$ cat src/rtl/stream_fifo_pkg.sv
// Shared constants for the USB<->UART byte-stream FIFOs, plus an elaboration helper.
//   c_FIFO_DATA_WIDTH     : byte width of the stream
//   c_USB2UART_FIFO_DEPTH : capacity of the USB OUT -> UART TX instance
//   c_USB2UART_AFULL      : almost-full threshold of that instance
//   c_UART2USB_FIFO_DEPTH : capacity of the UART RX -> USB IN instance
//   c_UART2USB_AFULL      : almost-full threshold of that instance
package stream_fifo_pkg;

   localparam int unsigned c_FIFO_DATA_WIDTH     = 8;
   localparam int unsigned c_USB2UART_FIFO_DEPTH = 64;
   localparam int unsigned c_USB2UART_AFULL      = 48;
   localparam int unsigned c_UART2USB_FIFO_DEPTH = 64;
   localparam int unsigned c_UART2USB_AFULL      = 48;

   // True for powers of two that are at least 2.
   function automatic bit is_pow2_ge2(input int unsigned v);
      return (v >= 2) && ((v & (v - 1)) == 0);
   endfunction

endpackage

$ cat src/rtl/stream_fifo_ctrl.sv
// Pointer, level and flag control for stream_fifo; owns no storage so the array can be swapped.
//   clk_i, rst_i      : clock, async active-high reset (already synchronised on deassertion)
//   flush_i           : synchronous clear
//   s_valid_i         : upstream write request
//   m_ready_i         : downstream read acceptance
//   s_ready_c_o       : FIFO can accept a word (combinational)
//   m_valid_c_o       : head word valid (combinational)
//   wr_en_c_o         : a push completes at the coming edge (combinational)
//   wr_ptr_o/rd_ptr_o : storage write / read addresses
//   level_o           : stored word count 0..DEPTH
//   almost_full_o     : level_o >= AFULL_LEVEL
module stream_fifo_ctrl #(
   parameter int unsigned DEPTH       = 64,
   parameter int unsigned AFULL_LEVEL = 48
) (
   input  logic                     clk_i,
   input  logic                     rst_i,
   input  logic                     flush_i,
   input  logic                     s_valid_i,
   input  logic                     m_ready_i,
   output logic                     s_ready_c_o,
   output logic                     m_valid_c_o,
   output logic                     wr_en_c_o,
   output logic [$clog2(DEPTH)-1:0] wr_ptr_o,
   output logic [$clog2(DEPTH)-1:0] rd_ptr_o,
   output logic [$clog2(DEPTH):0]   level_o,
   output logic                     almost_full_o
);

   localparam int unsigned AW = $clog2(DEPTH);
   localparam int unsigned LW = AW + 1;

   logic [AW-1:0] wr_ptr_q, wr_ptr_d;
   logic [AW-1:0] rd_ptr_q, rd_ptr_d;
   logic [LW-1:0] level_q, level_d;
   logic          afull_q, afull_d;
   logic          s_ready_c, m_valid_c, push_c, pop_c;

   // Handshake qualification and next-state; flush wins over any handshake.
   always_comb begin
      s_ready_c = (level_q != LW'(DEPTH)) && !flush_i && !rst_i;
      m_valid_c = (level_q != '0) && !flush_i;
      push_c    = s_valid_i && s_ready_c;
      pop_c     = m_valid_c && m_ready_i;
      wr_ptr_d  = wr_ptr_q;
      rd_ptr_d  = rd_ptr_q;
      level_d   = level_q;
      if (flush_i) begin
         wr_ptr_d = '0;
         rd_ptr_d = '0;
         level_d  = '0;
      end else begin
         if (push_c) wr_ptr_d = wr_ptr_q + AW'(1);
         if (pop_c)  rd_ptr_d = rd_ptr_q + AW'(1);
         if (push_c && !pop_c)      level_d = level_q + LW'(1);
         else if (pop_c && !push_c) level_d = level_q - LW'(1);
      end
      // Derived from the next level so the flag lines up with level_o.
      afull_d = (level_d >= LW'(AFULL_LEVEL));
   end

   always_ff @(posedge clk_i or posedge rst_i) begin
      if (rst_i) begin
         wr_ptr_q <= '0;
         rd_ptr_q <= '0;
         level_q  <= '0;
         afull_q  <= 1'b0;
      end else begin
         wr_ptr_q <= wr_ptr_d;
         rd_ptr_q <= rd_ptr_d;
         level_q  <= level_d;
         afull_q  <= afull_d;
      end
   end

   assign s_ready_c_o   = s_ready_c;
   assign m_valid_c_o   = m_valid_c;
   assign wr_en_c_o     = push_c;
   assign wr_ptr_o      = wr_ptr_q;
   assign rd_ptr_o      = rd_ptr_q;
   assign level_o       = level_q;
   assign almost_full_o = afull_q;

endmodule

$ cat src/rtl/stream_fifo.sv
// First-word-fall-through byte-stream FIFO with valid/ready on both sides.
//   clk, rst       : clock, async active-high reset (deassertion synchronised internally)
//   flush          : synchronous clear of pointers and level
//   s_axis_*       : write side (tdata/tvalid in, tready out)
//   m_axis_*       : read side (tdata/tvalid out, tready in); tdata is the head word
//   level          : stored word count 0..DEPTH
//   almost_full    : level >= AFULL_LEVEL
module stream_fifo
   import stream_fifo_pkg::*;
#(
   parameter int unsigned DATA_WIDTH  = c_FIFO_DATA_WIDTH,
   parameter int unsigned DEPTH       = c_USB2UART_FIFO_DEPTH,
   parameter int unsigned AFULL_LEVEL = c_USB2UART_AFULL
) (
   input  logic                   clk,
   input  logic                   rst,
   input  logic                   flush,
   input  logic [DATA_WIDTH-1:0]  s_axis_tdata,
   input  logic                   s_axis_tvalid,
   output logic                   s_axis_tready,
   output logic [DATA_WIDTH-1:0]  m_axis_tdata,
   output logic                   m_axis_tvalid,
   input  logic                   m_axis_tready,
   output logic [$clog2(DEPTH):0] level,
   output logic                   almost_full
);

   localparam int unsigned AW = $clog2(DEPTH);

   if (!is_pow2_ge2(DEPTH)) begin : g_bad_depth
      $error("stream_fifo: DEPTH must be a power of 2 and >= 2");
   end
   if (AFULL_LEVEL < 1 || AFULL_LEVEL > DEPTH) begin : g_bad_afull
      $error("stream_fifo: AFULL_LEVEL must be within 1..DEPTH");
   end

   logic [1:0]            rst_sync_q;
   logic                  rst_int;
   logic                  wr_en_c;
   logic [AW-1:0]         wr_ptr, rd_ptr;
   logic [DATA_WIDTH-1:0] mem_q [DEPTH];

   // Assert immediately with rst, release two clocks after rst falls.
   always_ff @(posedge clk or posedge rst) begin
      if (rst) rst_sync_q <= 2'b11;
      else     rst_sync_q <= {rst_sync_q[0], 1'b0};
   end
   assign rst_int = rst_sync_q[1];

   stream_fifo_ctrl #(
      .DEPTH       (DEPTH),
      .AFULL_LEVEL (AFULL_LEVEL)
   ) u_ctrl (
      .clk_i         (clk),
      .rst_i         (rst_int),
      .flush_i       (flush),
      .s_valid_i     (s_axis_tvalid),
      .m_ready_i     (m_axis_tready),
      .s_ready_c_o   (s_axis_tready),
      .m_valid_c_o   (m_axis_tvalid),
      .wr_en_c_o     (wr_en_c),
      .wr_ptr_o      (wr_ptr),
      .rd_ptr_o      (rd_ptr),
      .level_o       (level),
      .almost_full_o (almost_full)
   );

   // Storage is intentionally not reset; stale words are never exposed because tvalid gates them.
   always_ff @(posedge clk) begin
      if (wr_en_c) mem_q[wr_ptr] <= s_axis_tdata;
   end

   assign m_axis_tdata = mem_q[rd_ptr];

endmodule
$ cat config.mk
export PLATFORM = asap7
export DESIGN_NAME = stream_fifo
export DESIGN_NICKNAME = d
export VERILOG_FILES = /design/src/rtl/stream_fifo_pkg.sv /design/src/rtl/stream_fifo_ctrl.sv /design/src/rtl/stream_fifo.sv
export SDC_FILE = /design/constraint.sdc
export NUM_CORES = 1
export LEC_CHECK = 0
export BUFFER_PORTS_ARGS = -buffer_cell BUFx2_ASAP7_75t_R
export CAP_MARGIN = 15
export CORE_MARGIN = 1
export CORE_UTILIZATION = 45
export CORNER = TC
export CTS_CLUSTER_SIZE = 14
export DETAILED_ROUTE_END_ITERATION = 12
export HOLD_SLACK_MARGIN = 15.0
export PLACE_DENSITY_LB_ADDON = 0.2
export SLEW_MARGIN = 20
export SYNTH_ARGS = -nofsm -noshare
export SYNTH_HDL_FRONTEND = slang
export SYNTH_SLANG_ARGS = --single-unit
$ cat constraint.sdc
# times in ps, capacitances in fF
create_clock -name clk -period 1070 [get_ports clk]
set_clock_uncertainty 15 [all_clocks]
set_input_delay 53.5 -clock clk [delete_from_list [all_inputs] [get_ports clk]]
set_output_delay 53.5 -clock clk [all_outputs]
set_load 2 [all_outputs]
# --- Word level (Yosys, flattened, before mapping) ---
# Memory sizes are Yosys's and may differ from the RTL's.
# Cells that the tools add are included.
word_totals:
  ff_bits: 22
  latchBits: 0
  ramBits: 512
  mem_bits_ro: 0
  input_bits: 13
  output_inout_bits: 18
  elab_cells: 35
  mem_count: 1
classes:
  add_sub_neg: 4
  n_mul: 0
  n_div: 0
  magnitude_cmp: 1
  n_eq_ne: 1
  shift: 0
  n_mux: 9
  bitwise: 0
  reduce_logical: 14
mem_list:
  columns: ["memory", "depth", "word_bits", "rd", "rd_ports_with_merged_regs", "wr", "line", "rtl"]
  rows:
  - ["mem_q", 64, 8, 1, 0, 1, "stream_fifo.sv:41", "logic [DATA_WIDTH-1:0] mem_q [DEPTH];"]
op_table:
  columns: ["op", "n"]
  rows:
  - ["$mux 6", 4]
  - ["$mux 7", 3]
  - ["$add 6x1->6 const B", 2]
  - ["$add 7x1->7 const B", 1]
  - ["$ge 7x6->1 const B", 1]
  - ["$logic_and 1x1->1", 7]
  - ["$ne 7x7->1 const B", 1]
  - ["$reduce_bool 7->1", 1]
  - ["$sub 7x1->7 const B", 1]
  - ["$logic_not 1->1", 4]
  - ["$reduce_bool 2->1", 2]
  - ["$mux 1", 2]

# --- Longest topological paths before layout ---
# Gate-level depths: netlist (run 1).
logic_depth:
  depth_word: 10
  ltp_mapped: 10
  depth_no_buf: 6

# --- By module ---
# A second synthesis (run 1) with hierarchy kept.
hier_totals:
  cells_unflattened: 2897
  area_unflattened_um2: 363.275
modules_own_cells:
  columns: ["mod", "n_inst", "cells_each", "area_per_inst_um2", "seq_area_each_um2"]
  rows:
  - ["stream_fifo", 1, 2763, 344.977, 150.057]
  - ["stream_fifo_ctrl", 1, 134, 18.298, 7.582]

# --- Worst setup path before layout (run 1) ---
# OpenSTA, ideal clock, no wires.
synth_path:
  kind: "register -> register"
  start: "reg rst_sync_q[1]"
  end: "mem mem_q[0][5] (netlist name)"
  setup_ps: 18.0
  t_arrival_ps: 363.6
  t_required_ps: 1037.0
  path_slack_ps: 673.5
  path_stages_with_launch: 9
  n_path_buf: 3
  synth_period_minus_slack_ps: 396.5
  path_cell_list: "DFFASRHQNx1 AND3x1 BUFx6f AND5x1 BUFx6f NAND2x2 BUFx6f NAND2x1 OA21x2"
synth_between:
  elab_chain_len: 5
synth_lines:
  columns: ["element", "line", "rtl"]
  rows:
  - ["from (decl)", "stream_fifo.sv:37", "logic [1:0] rst_sync_q;"]
  - ["from (signal assigned)", "stream_fifo.sv:46", "else rst_sync_q <= {rst_sync_q[0], 1'b0};"]
  - ["$logic_not 1->1", "stream_fifo_ctrl.sv:41", "s_ready_c = (level_q != LW'(DEPTH)) && !flush_i && !rst_i;"]
  - ["$logic_and 1x1->1", "stream_fifo_ctrl.sv:41", null]
  - ["$logic_and 1x1->1", "stream_fifo_ctrl.sv:43", "push_c = s_valid_i && s_ready_c;"]
  - ["$mux 1", "stream_fifo.sv:70", "if (wr_en_c) mem_q[wr_ptr] <= s_axis_tdata;"]
  - ["$mux 1 (not written as such)", "stream_fifo.sv:70", null]
  - ["to (decl)", "stream_fifo.sv:41", null]
# No other way between the ends.

# --- Final worst setup path (run 1) ---
layout_path:
  start: "reg u_ctrl.rd_ptr_q[2], in the netlist u_ctrl.rd_ptr_o[2]"
  end: "out m_axis_tdata[0]"
layout_between:
  elab_chain_len: 1
layout_lines:
  columns: ["element", "line", "rtl"]
  rows:
  - ["from (decl)", "stream_fifo_ctrl.sv:34", "logic [AW-1:0] rd_ptr_q, rd_ptr_d;"]
  - ["from (signal assigned)", "stream_fifo_ctrl.sv:70", "rd_ptr_q <= rd_ptr_d;"]
  - ["$mem_v2 64x8", null, null]
  - ["to (decl)", "stream_fifo.sv:21", "output logic [DATA_WIDTH-1:0] m_axis_tdata,"]
# No other way between the ends.

==> impl_metrics.env, run 1 <==
export IMPL_vias_per_cell=8.299
export IMPL_drv_cap=0
export IMPL_drt_iter0_drc=595
export IMPL_grt_setup_unrepaired="no"
export IMPL_netlist_area_um2=373.4
export IMPL_detail_route_antenna_nets=0
export IMPL_routedLengthm2_um=3680
export IMPL_critPathMostFrequentCell="BUFx3"
export IMPL_final_hold_viol_count=0
export IMPL_status="finished clean"
export IMPL_cts_resized=0
export IMPL_layout_commonest_cell="NAND2x1"
export IMPL_power_leakage_nw=394.3
export IMPL_synth_area_top_cells="DFFHQNx1 40%, NAND2x1 14%, OA21x2 9.6%, OA211x2 7.6%, AO21x1 6.3%"
export IMPL_gp_congestion=0.5726
export IMPL_dr_wl_m3_um=4182
export IMPL_track_usage_pct=10.63
export IMPL_max_stage_delay_ps=88
export IMPL_path_max_fanout=51
export IMPL_fmax_ghz=1.350
export IMPL_cp_slowest_cell="NOR2x1"
export IMPL_arrival_ps=672
export IMPL_io_pins=31
export IMPL_crit_chain="BUFx3, BUFx3, NOR2x1, BUFx3, OA211x2, OR4x1, AO32x1, OR3x1, BUFx2"
export IMPL_die_w_um=30.81
export IMPL_grt_max_degree=146
export IMPL_min_path_type="primary input to flip-flop"
export IMPL_rows=106
export IMPL_avgSynthCellArea_um2=0.1265
export IMPL_routed_wl_m4_um=755
export IMPL_synth_top_area_share_pct=39.98
export IMPL_die_h_um=30.81
export IMPL_ys_async_sr_fraction_pct=4.120
export IMPL_ys_seq_elements=534
export IMPL_top_layer="M5"
export IMPL_drive_gt1_share_pct=27.43
export IMPL_tritoncts="done"
export IMPL_grt_pass1_vias=21920
export IMPL_finalSetupViolations=0
export IMPL_worstSkewPairLatency_ps=100
export IMPL_first_pass_iters=4
export IMPL_portBuffers=30
export IMPL_clk_root_buffer_cell="BUFx8"
export IMPL_fin_nets=2849
export IMPL_ys_warn_count=1
export IMPL_crit_required_ps=1002
export IMPL_end_kind="output port"
export IMPL_grt_overflow_total=0
export IMPL_drt_total_wl_um=8722
export IMPL_start_util_pct=45.41
export IMPL_cts_buffers=44
export IMPL_path_clk_slew_ps=13
export IMPL_power_mw=1.320
export IMPL_start_kind="flip-flop"
export IMPL_drc=0
export IMPL_critPathKind="flip-flop to output port"
export IMPL_final_cell_mix="577 x NAND2x1, 512 x DFFHQNx1, 351 x OA21x2"
export IMPL_peakVddDrop_mv=1.352
export IMPL_die_area_um2=948.9
export IMPL_seq_area_frac_synth_pct=42.22
export IMPL_route_vias_total=25810
export IMPL_wl_per_cell_um=2.805
export IMPL_syn_inst=2952
export IMPL_grt_pass1_wl_um=12890
export IMPL_powerDensity_nw_per_um2=3466
export IMPL_slew_limit_headroom_pct=21.55
export IMPL_worst_slew_pin_slew_ps=251.0
export IMPL_slew_viol_final=0
export IMPL_period_needed_ps=740.5
export IMPL_synth_flop_cell="DFFHQNx1"
export IMPL_timing_final_crit_share_pct=69.20
export IMPL_syn_to_final_growth_pct=1.995
export IMPL_final_setup_tns_ps=0
export IMPL_synth_cell_types=39
export IMPL_core_area_um2=822.2
export IMPL_cts_max_level=2
export IMPL_yosys_area_top_type="DFFHQNx1"
export IMPL_cts_buffer_depth=3
export IMPL_dp_hpwl_um=5211
export IMPL_cts_sinks=534
export IMPL_num_antenna_cells=0
[registers in the layout, summed over array words and instances, names as in the netlist]
name,count
mem_q,512
u_ctrl.level_o,7
u_ctrl.rd_ptr_o,6
u_ctrl.wr_ptr_o,6
rst_sync_q,2
u_ctrl.almost_full_o,1
[kinds of logic (layout without fill, tap and decap cells)]
family | after synthesis | after routing | synth area share (%)
AOI/OAI and AO/OA | 895 | 895 | 24.60
and+or+nand+nor | 968 | 968 | 23.25
buffers and inverters | 545 | 416 | 9.559
DFF | 534 | 534 | 42.22
other | 2 | 23 | 0.02343
xor gates and xnor gates | 8 | 8 | 0.3436
[critical path: cells and delay by family (launching register included)]
family	cells	cell delay, ps
AO/OA/AOI/OAI	2	100
buffers and inverters	4	212
flip-flops	1	62
AND/OR/NAND/NOR	3	161
[cells in the mapped netlist (3+ instances only)]
cell type,n
INVx1,276
AND2x2,10
OR4x1,50
AND3x1,265
BUFx6f,25
BUFx12f,3
AOI21x1,4
DFFASRHQNx1,22
OA21x2,351
OR3x1,18
AO21x1,269
AND4x1,3
OA33x2,8
AO32x1,8
XNOR2x2,8
OAI21x1,7
NAND2x1,577
DFFHQNx1,512
BUFx2,173
BUFx3,42
OA211x2,244
NOR2x1,23
BUFx4f,21
NAND2x2,8
AND4x2,6
[report_power, final]
part           switching, mW  leakage (nW)  internal (mW)
clock network          0.221          22.7          0.279
registers            0.00627           113          0.596
logic                  0.127           258         0.0894
[path summary, 6_finish.rpt]
path | startpoint | to | slack [ps] | cells after the start
worst max-delay path | u_ctrl.rd_ptr_o[2] | m_axis_tdata[0] | 330 | 9
worst max register to register | u_ctrl.level_o[2] | mem_q[37][4] | 572 | 5
min in group asynchronous | rst | rst_sync_q[1] | 41 | 8
worst min register to register | rst_sync_q[0] | rst_sync_q[1] | 33 | 1
max in group asynchronous | rst_sync_q[1] | u_ctrl.rd_ptr_o[2] | 966 | 1
worst min-delay path | flush | u_ctrl.rd_ptr_o[0] | 23 | 6
[per-layer routing]
layer | track usage [%] | vias up
M1 | - | 9656
M2 | 27.43 | 14630
M3 | 21.17 | 1426
M4 | 1.874 | 103
M5 | 1.165 | 0
M6 | 0 | 0
M7 | 0 | -
[timing repair]
item / CTS / global route
hold endpoints to repair: 57 / 0
setup buffers: 0 / 0
hold buffers: 17 / 0
[stage by stage]
stage / cells / util (%) / instance area [um^2] / setup slack (ps) / hold slack, ps
3_3_place_gp: 3036 / 44.28 / 364.1 / 450.3 / 32.54
4_1_cts: 3109 / 46.27 / 380.4 / 335.0 / 17.38
6_report: 3110 / 46.32 / 380.8 / 329.5 / 22.55
3_5_place_dp: 3038 / 44.32 / 364.4 / 441.1 / 33.28
2_1_floorplan: 2973 / - / 374.3 / 673.5 / 24.53
5_1_grt: 3110 / 46.32 / 380.8 / 306.1 / 18.71
[layout make-up]
class	count	area [um^2]
Tie cell	23	1.006
Sequential cell	534	157.6
Tap cell	266	7.757
Timing Repair Buffer	83	7.392
Clock inverter	3	0.6415
Inverter	279	12.29
Clock buffer	51	14.14
Fill cell	4082	441.4
Multi-Input combinational cell	1871	180.0
(Power assumes the default switching activity.)
==> inputs of run 2 (changes only) <==
==> constraint.sdc (replaced) <==
# times in ps, capacitances in fF
create_clock -name clk -period 670 [get_ports clk]
set_clock_uncertainty 15 [all_clocks]
set_input_delay 33.5 -clock clk [delete_from_list [all_inputs] [get_ports clk]]
set_output_delay 33.5 -clock clk [all_outputs]
set_load 2 [all_outputs]
==> run 2 against run 1 <==
Net effect:
- non-clock buffer count is 27 higher
- die area stayed put
- wire length is 0.66% higher
- combinational power is 60% higher
- power is 59% higher
- core utilization is 0.23 points higher
- via count is 0.33% higher
- design area is 0.50% higher
- clock power is 59% higher
- final cell count is 0.87% higher
- critical endpoint is now m_axis_tdata[4]
- worst hold slack worse by 4.1 ps
- register-to-register slack worse by 390 ps
- largest power group unchanged
==> impl_metrics.env, run 2 (synthesis results as in run 1) <==
export IMPL_endpoint="m_axis_tdata[4]"
export IMPL_vias_per_cell=8.255
export IMPL_drive_gt1_share_pct=28.11
export IMPL_final_cell_mix="577 x NAND2x1, 512 x DFFHQNx1, 351 x OA21x2"
export IMPL_path_delay_family="simple AND/OR/NAND/NOR gates"
export IMPL_path_max_fanout=48
export IMPL_power_mw=2.102
export IMPL_fin_nets=2876
export IMPL_cts_sinks=534
export IMPL_end_kind="output port"
export IMPL_wl_per_cell_um=2.799
export IMPL_period_needed_ps=608.5
export IMPL_path_buf_inv=3
export IMPL_grt_pass1_vias=22500
export IMPL_crit_chain="INVx2, NOR2x1, BUFx6f, OA211x2, OR4x1, AO32x1, OR3x1, BUFx2"
export IMPL_fmax_ghz=1.643
export IMPL_r2r_end="mem_q[18][6]"
export IMPL_r2r_start="u_ctrl.level_o[2]"
export IMPL_power_leakage_nw=396.8
export IMPL_route_vias_total=25900
export IMPL_stdcell_area_um2=382.8
export IMPL_timing_final_ws_setup_ps=61.48
export IMPL_arrival_ps=560
export IMPL_die_area_um2=948.9
export IMPL_start_util_pct=45.41
export IMPL_layout_commonest_cell="NAND2x1"
export IMPL_final_hold_viol_count=0
export IMPL_worst_slew_pin_slew_ps=270.9
export IMPL_critPathKind="flip-flop to output port"
export IMPL_worstSetupStartpoint="u_ctrl.rd_ptr_o[1]"
export IMPL_drt_total_wl_um=8780
export IMPL_io_pins=31
export IMPL_reg2reg_depth=6
export IMPL_dp_hpwl_um=5393
export IMPL_min_path_type="primary input to flip-flop"
export IMPL_path_clk_slew_ps=13
export IMPL_cts_buffers=44
export IMPL_drt_iter0_drc=546
export IMPL_cts_buffer_depth=3
export IMPL_top_register="mem_q"
export IMPL_grt_pass1_wl_um=13070
export IMPL_gp_congestion=0.5886
export IMPL_track_usage_pct=10.74
export IMPL_detail_route_antenna_nets=0
export IMPL_grt_overflow_total=0
export IMPL_die_h_um=30.81
export IMPL_grt_max_degree=141
export IMPL_place_ws_ps=169.4
export IMPL_drc=0
export IMPL_reg2reg_slack_ps=185
export IMPL_slew_viol_final=0
export IMPL_portBuffers=30
export IMPL_max_stage_delay_ps=110
export IMPL_timing_final_crit_share_pct=90.82
export IMPL_cp_slowest_cell="DFFASRHQNx1"
export IMPL_cts_max_level=2
export IMPL_first_pass_iters=4
export IMPL_powerDensity_nw_per_um2=5492
export IMPL_placed_area_um2=365.3
export IMPL_peakVddDrop_mv=2.335
export IMPL_die_w_um=30.81
export IMPL_syn_to_final_growth_pct=2.507
export IMPL_crit_required_ps=622
export IMPL_slew_limit_headroom_pct=15.34
export IMPL_rows=106
export IMPL_finalSetupViolations=0
export IMPL_core_area_um2=822.2
export IMPL_grt_setup_unrepaired="no"
export IMPL_num_antenna_cells=0
export IMPL_largest_reg_flops=512
export IMPL_tritoncts="done"
export IMPL_final_setup_tns_ps=0
export IMPL_cts_resized=0
export IMPL_worstSkewPairLatency_ps=97
export IMPL_clk_root_buffer_cell="BUFx8"
export IMPL_drv_cap=0
export IMPL_cp_depth=8
export IMPL_start_kind="flip-flop"
export IMPL_status="finished clean"
## run 2: changes by cell type in the layout (fill, tap and decap cells not counted), sizes merged
| cell | delta |
|---|---|
| BUF | +29 |
| INV | -2 |
## run 2: repair_timing
item / in CTS / in global routing
hold buffers: 38 / 0
setup buffers: 0 / 0
setup endpoints to repair: 0 / 0
hold endpoints to repair: 153 / 0
## run 2: stage by stage
stage	std cells	util [%]	hold slack, ps
CTS	3137	46.55	15.68
detailed placement	3045	44.44	30.38
floorplan	2973	-	4.534
global route	3137	46.55	18.65
global placement	3045	44.44	29.72
finish	3137	46.55	18.47
## run 2: routing by layer
metal | global-route usage (%) | wire length [um]
M3 | 21.34 | 4169
M6 | 0 | 0
M4 | 2.022 | 806
M5 | 1.515 | 154
M7 | 0 | 0
M2 | 27.35 | 3649
## run 2: area by class of cell
cell class / count / area, um^2
Clock buffer: 53 / 14.29
Clock inverter: 1 / 0.3499
Fill cell: 4064 / 439.4
Inverter: 279 / 12.29
Multi-Input combinational cell: 1871 / 180.0
Sequential cell: 534 / 157.6
Tap cell: 266 / 7.757
Tie cell: 23 / 1.006
Timing Repair Buffer: 110 / 9.448
## run 2: worst min-delay path by stage
| stage | start | to | depth (start not counted) |
|---|---|---|---|
| 2_1_floorplan | rst | rst_sync_q[0] | 1 |
| 3_3_place_gp | rst | rst_sync_q[1] | 2 |
| 3_5_place_dp | rst | rst_sync_q[0] | 2 |
| 4_1_cts | s_axis_tdata[2] | mem_q[5][2] | 5 |
| 5_1_grt | s_axis_tdata[7] | mem_q[8][7] | 3 |
| 6_report | s_axis_tdata[7] | mem_q[56][7] | 3 |
## run 2: report_power, final
group	switching [mW]	internal (mW)	leakage (nW)
clock network	0.348	0.445	22.5
registers	0.00957	0.952	113
logic	0.203	0.143	261
## run 2: worst register-to-register path, stage delays in order (launching register included)
cell         delay, ps
DFFASRHQNx1         77
AND4x1              50
NAND3x2             50
AND5x1             110
NAND2x1            108
NAND2x1             32
OA21x2              26
==> inputs of run 3 (changes only) <==
--- a/config.mk
+++ b/config.mk
@@ -17,4 +17,6 @@
 export SLEW_MARGIN = 20
 export SYNTH_ARGS = -nofsm -noshare
 export SYNTH_HDL_FRONTEND = slang
+export SYNTH_HIERARCHICAL = 1
+export SYNTH_MINIMUM_KEEP_SIZE = 0
 export SYNTH_SLANG_ARGS = --single-unit
==> constraint.sdc (replaced) <==
# times in ps, capacitances in fF
create_clock -name clk -period 670 [get_ports clk]
set_clock_uncertainty 15 [all_clocks]
set_input_delay 33.5 -clock clk [delete_from_list [all_inputs] [get_ports clk]]
set_output_delay 33.5 -clock clk [all_outputs]
set_load 0.5 [all_outputs]
==> run 3 against run 2 <==
Net effect:
- sequential power increased by 2.2%
- design area down 1.8%
- power up 0.12%
- synthesized area shrank 2.7%
- synthesized cell count shrank 1.9%
- combinational power shrank 6.3%
- critical path type unchanged
- critical endpoint unchanged
- largest cell class unchanged
==> impl_metrics.env, run 3 <==
export IMPL_crit_required_ps=622
export IMPL_crit_chain="INVx1, INVx2, AND2x2, OA211x2, OR5x1, AO33x2, AO21x2, BUFx2"
export IMPL_ys_warn_count=33
export IMPL_core_area_um2=796.1
export IMPL_cts_resized=0
export IMPL_synth_compound_area_share_pct=23.25
export IMPL_synth_comb_area_leader="simple AND/OR/NAND/NOR gates"
export IMPL_fmax_ghz=1.542
export IMPL_fin_util_pct=47.24
export IMPL_hp_start="s_axis_tdata[1]"
export IMPL_cts_max_level=2
export IMPL_top_register="mem_q"
export IMPL_worst_slew_pin_slew_ps=237.9
export IMPL_cts_sinks=534
export IMPL_wl_per_cell_um=2.713
export IMPL_netlist_area_um2=363.3
export IMPL_tritoncts="done"
export IMPL_timing_final_ws_setup_ps=21.53
export IMPL_period_needed_ps=648.5
export IMPL_die_w_um=30.41
export IMPL_arrival_ps=600
export IMPL_synth_area_top_cells="DFFHQNx1 41%, NAND2x1 10%, AO21x1 10%, OA211x2 7.6%, NOR2x1 6.4%"
export IMPL_end_kind="output port"
export IMPL_min_path_type="primary input to flip-flop"
export IMPL_dp_hpwl_um=5185
export IMPL_path_max_fanout=56
export IMPL_final_setup_tns_ps=0
export IMPL_die_area_um2=924.9
export IMPL_portBuffers=30
export IMPL_synthXorXnorAreaFrac_pct=0.3572
export IMPL_slew_viol_final=0
export IMPL_critPathKind="flip-flop to output port"
export IMPL_yosys_area_share_simple_pct=24.46
export IMPL_yosys_top_cells_count="512 x DFFHQNx1, 422 x NAND2x1, 420 x AO21x1, 278 x INVx1, 265 x NOR2x1"
export IMPL_max_stage_delay_ps=95
export IMPL_grt_setup_unrepaired="no"
export IMPL_grt_max_degree=99
export IMPL_gp_congestion=0.5702
export IMPL_yosys_area_top_type="DFFHQNx1"
export IMPL_cts_setup_buffers=0
export IMPL_route_vias_total=25010
export IMPL_slew_limit_headroom_pct=25.67
export IMPL_cts_buffer_depth=3
export IMPL_path_clk_slew_ps=14
export IMPL_drv_cap=0
export IMPL_drt_total_wl_um=8380
export IMPL_cts_hold_buffers=33
export IMPL_first_pass_iters=4
export IMPL_grt_overflow_total=0
export IMPL_final_cell_mix="512 x DFFHQNx1, 422 x NAND2x1, 420 x AO21x1"
export IMPL_syn_to_final_growth_pct=3.512
export IMPL_ys_async_sr_fraction_pct=4.120
export IMPL_layout_commonest_cell="DFFHQNx1"
export IMPL_drive_gt1_share_pct=22.24
export IMPL_r2r_start="u_ctrl/level_o[0]"
export IMPL_final_hold_viol_count=0
export IMPL_status="finished clean"
export IMPL_drc=0
export IMPL_synthAdderAreaFrac_pct=0
export IMPL_dr_wl_m3_um=4047
export IMPL_whs_ps=20.94
export IMPL_synth_most_common_cell="DFFHQNx1"
export IMPL_powerDensity_nw_per_um2=5597
export IMPL_routed_wl_m4_um=685
export IMPL_cts_buffers=44
export IMPL_drt_iter0_drc=550
export IMPL_start_kind="flip-flop"
export IMPL_cp_slowest_cell="AND2x2"
export IMPL_fin_nets=2834
export IMPL_num_antenna_cells=0
export IMPL_clk_root_buffer_cell="BUFx8"
export IMPL_start_util_pct=45.63
export IMPL_worstSkewPairLatency_ps=98
export IMPL_routedLengthm2_um=3543
export IMPL_grt_pass1_vias=21950
export IMPL_synth_top_area_share_pct=41.10
export IMPL_io_pins=31
export IMPL_peakVddDrop_mv=2.244
export IMPL_largest_reg_flops=512
export IMPL_grt_pass1_wl_um=12500
export IMPL_seq_area_frac_synth_pct=43.39
export IMPL_place_ws_ps=130.6
export IMPL_avgSynthCellArea_um2=0.1254
export IMPL_synth_flop_cell="DFFHQNx1"
export IMPL_syn_inst=2897
export IMPL_rows=104
export IMPL_ys_seq_elements=534
export IMPL_synth_cell_types=41
export IMPL_vias_per_cell=8.096
export IMPL_power_leakage_nw=369.4
export IMPL_finalSetupViolations=0
export IMPL_worstSetupStartpoint="u_ctrl/rd_ptr_o[2]"
export IMPL_detail_route_antenna_nets=0
export IMPL_track_usage_pct=10.58
export IMPL_timing_final_crit_share_pct=96.79
export IMPL_die_h_um=30.41
[run 3: changes by cell type after synthesis, moves of 18 or more]
cell / before / now
NOR2x1: 23 / 265
OA21x2: 351 / 151
NAND2x1: 577 / 422
AO21x1: 269 / 420
AND3x1: 265 / 148
OR5x1: 0 / 42
AND2x2: 10 / 49
BUFx2: 173 / 208
OR4x1: 50 / 21
BUFx3: 42 / 21
BUFx4f: 21 / 3
[run 3: critical path: cells and delay by family, from the launching register on]
family                 cells  cell delay [ps]
and+or+nand+nor            2              150
buffers and inverters      3              109
AOI/OAI and AO/OA          3              161
DFF                        1               68
[run 3: path summary, 6_finish.rpt]
path / to / slack (ps) / cells past startpoint
max in group asynchronous: u_ctrl/wr_ptr_o[3] / 520 / 2
min reg2reg: rst_sync_q[1] / 32 / 1
max reg2reg: mem_q[60][2] / 156 / 7
min in group asynchronous: rst_sync_q[1] / 35 / 9
max: m_axis_tdata[4] / 22 / 8
min: mem_q[42][1] / 21 / 3
[run 3: logic make-up (layout without fill, tap and decap cells)]
kind of cell,Yosys count,in the layout
simple gates,991,991
compound gates,840,840
flops,534,534
buf+inv,521,432
xor+xnor,8,8
other cells,3,23
[run 3: cell type report]
class                   count  area (um^2)
multi-input cells        1839        174.6
flip-flops and latches    534        157.6
clock inverters             3       0.6415
inverters                 281        12.47
fillers                  3963        420.0
clock buffers              50        14.07
well taps                 261        7.611
repair buffers             98        7.990
tie cells                  23        1.006
[run 3: stage by stage]
| step | std cells | area, um^2 | power [mW] |
|---|---|---|---|
| after floorplan | 2917 | 364.2 | 1.286 |
| after global placement | 3002 | 358.8 | 1.324 |
| after detailed placement | 3002 | 358.8 | 1.326 |
| after CTS | 3088 | 376.0 | 2.108 |
| after global routing | 3089 | 376.0 | 2.149 |
| final | 3089 | 376.0 | 2.104 |
[run 3: metal layers]
layer / vias to the layer above / global-route usage [%] / share of wire [%]
M1: 9489 / - / -
M2: 14070 / 26.77 / 42
M3: 1349 / 21.59 / 48
M4: 101 / 1.798 / 8.2
M5: 4 / 1.177 / 1.2
M6: 0 / 0 / 0.024
M7: - / 0 / 0
[run 3: power breakdown]
group | total [mW] | internal [mW] | switching, mW
clock | 0.796 | 0.444 | 0.352
sequential | 0.983 | 0.964 | 0.0185
combinational | 0.325 | 0.137 | 0.188
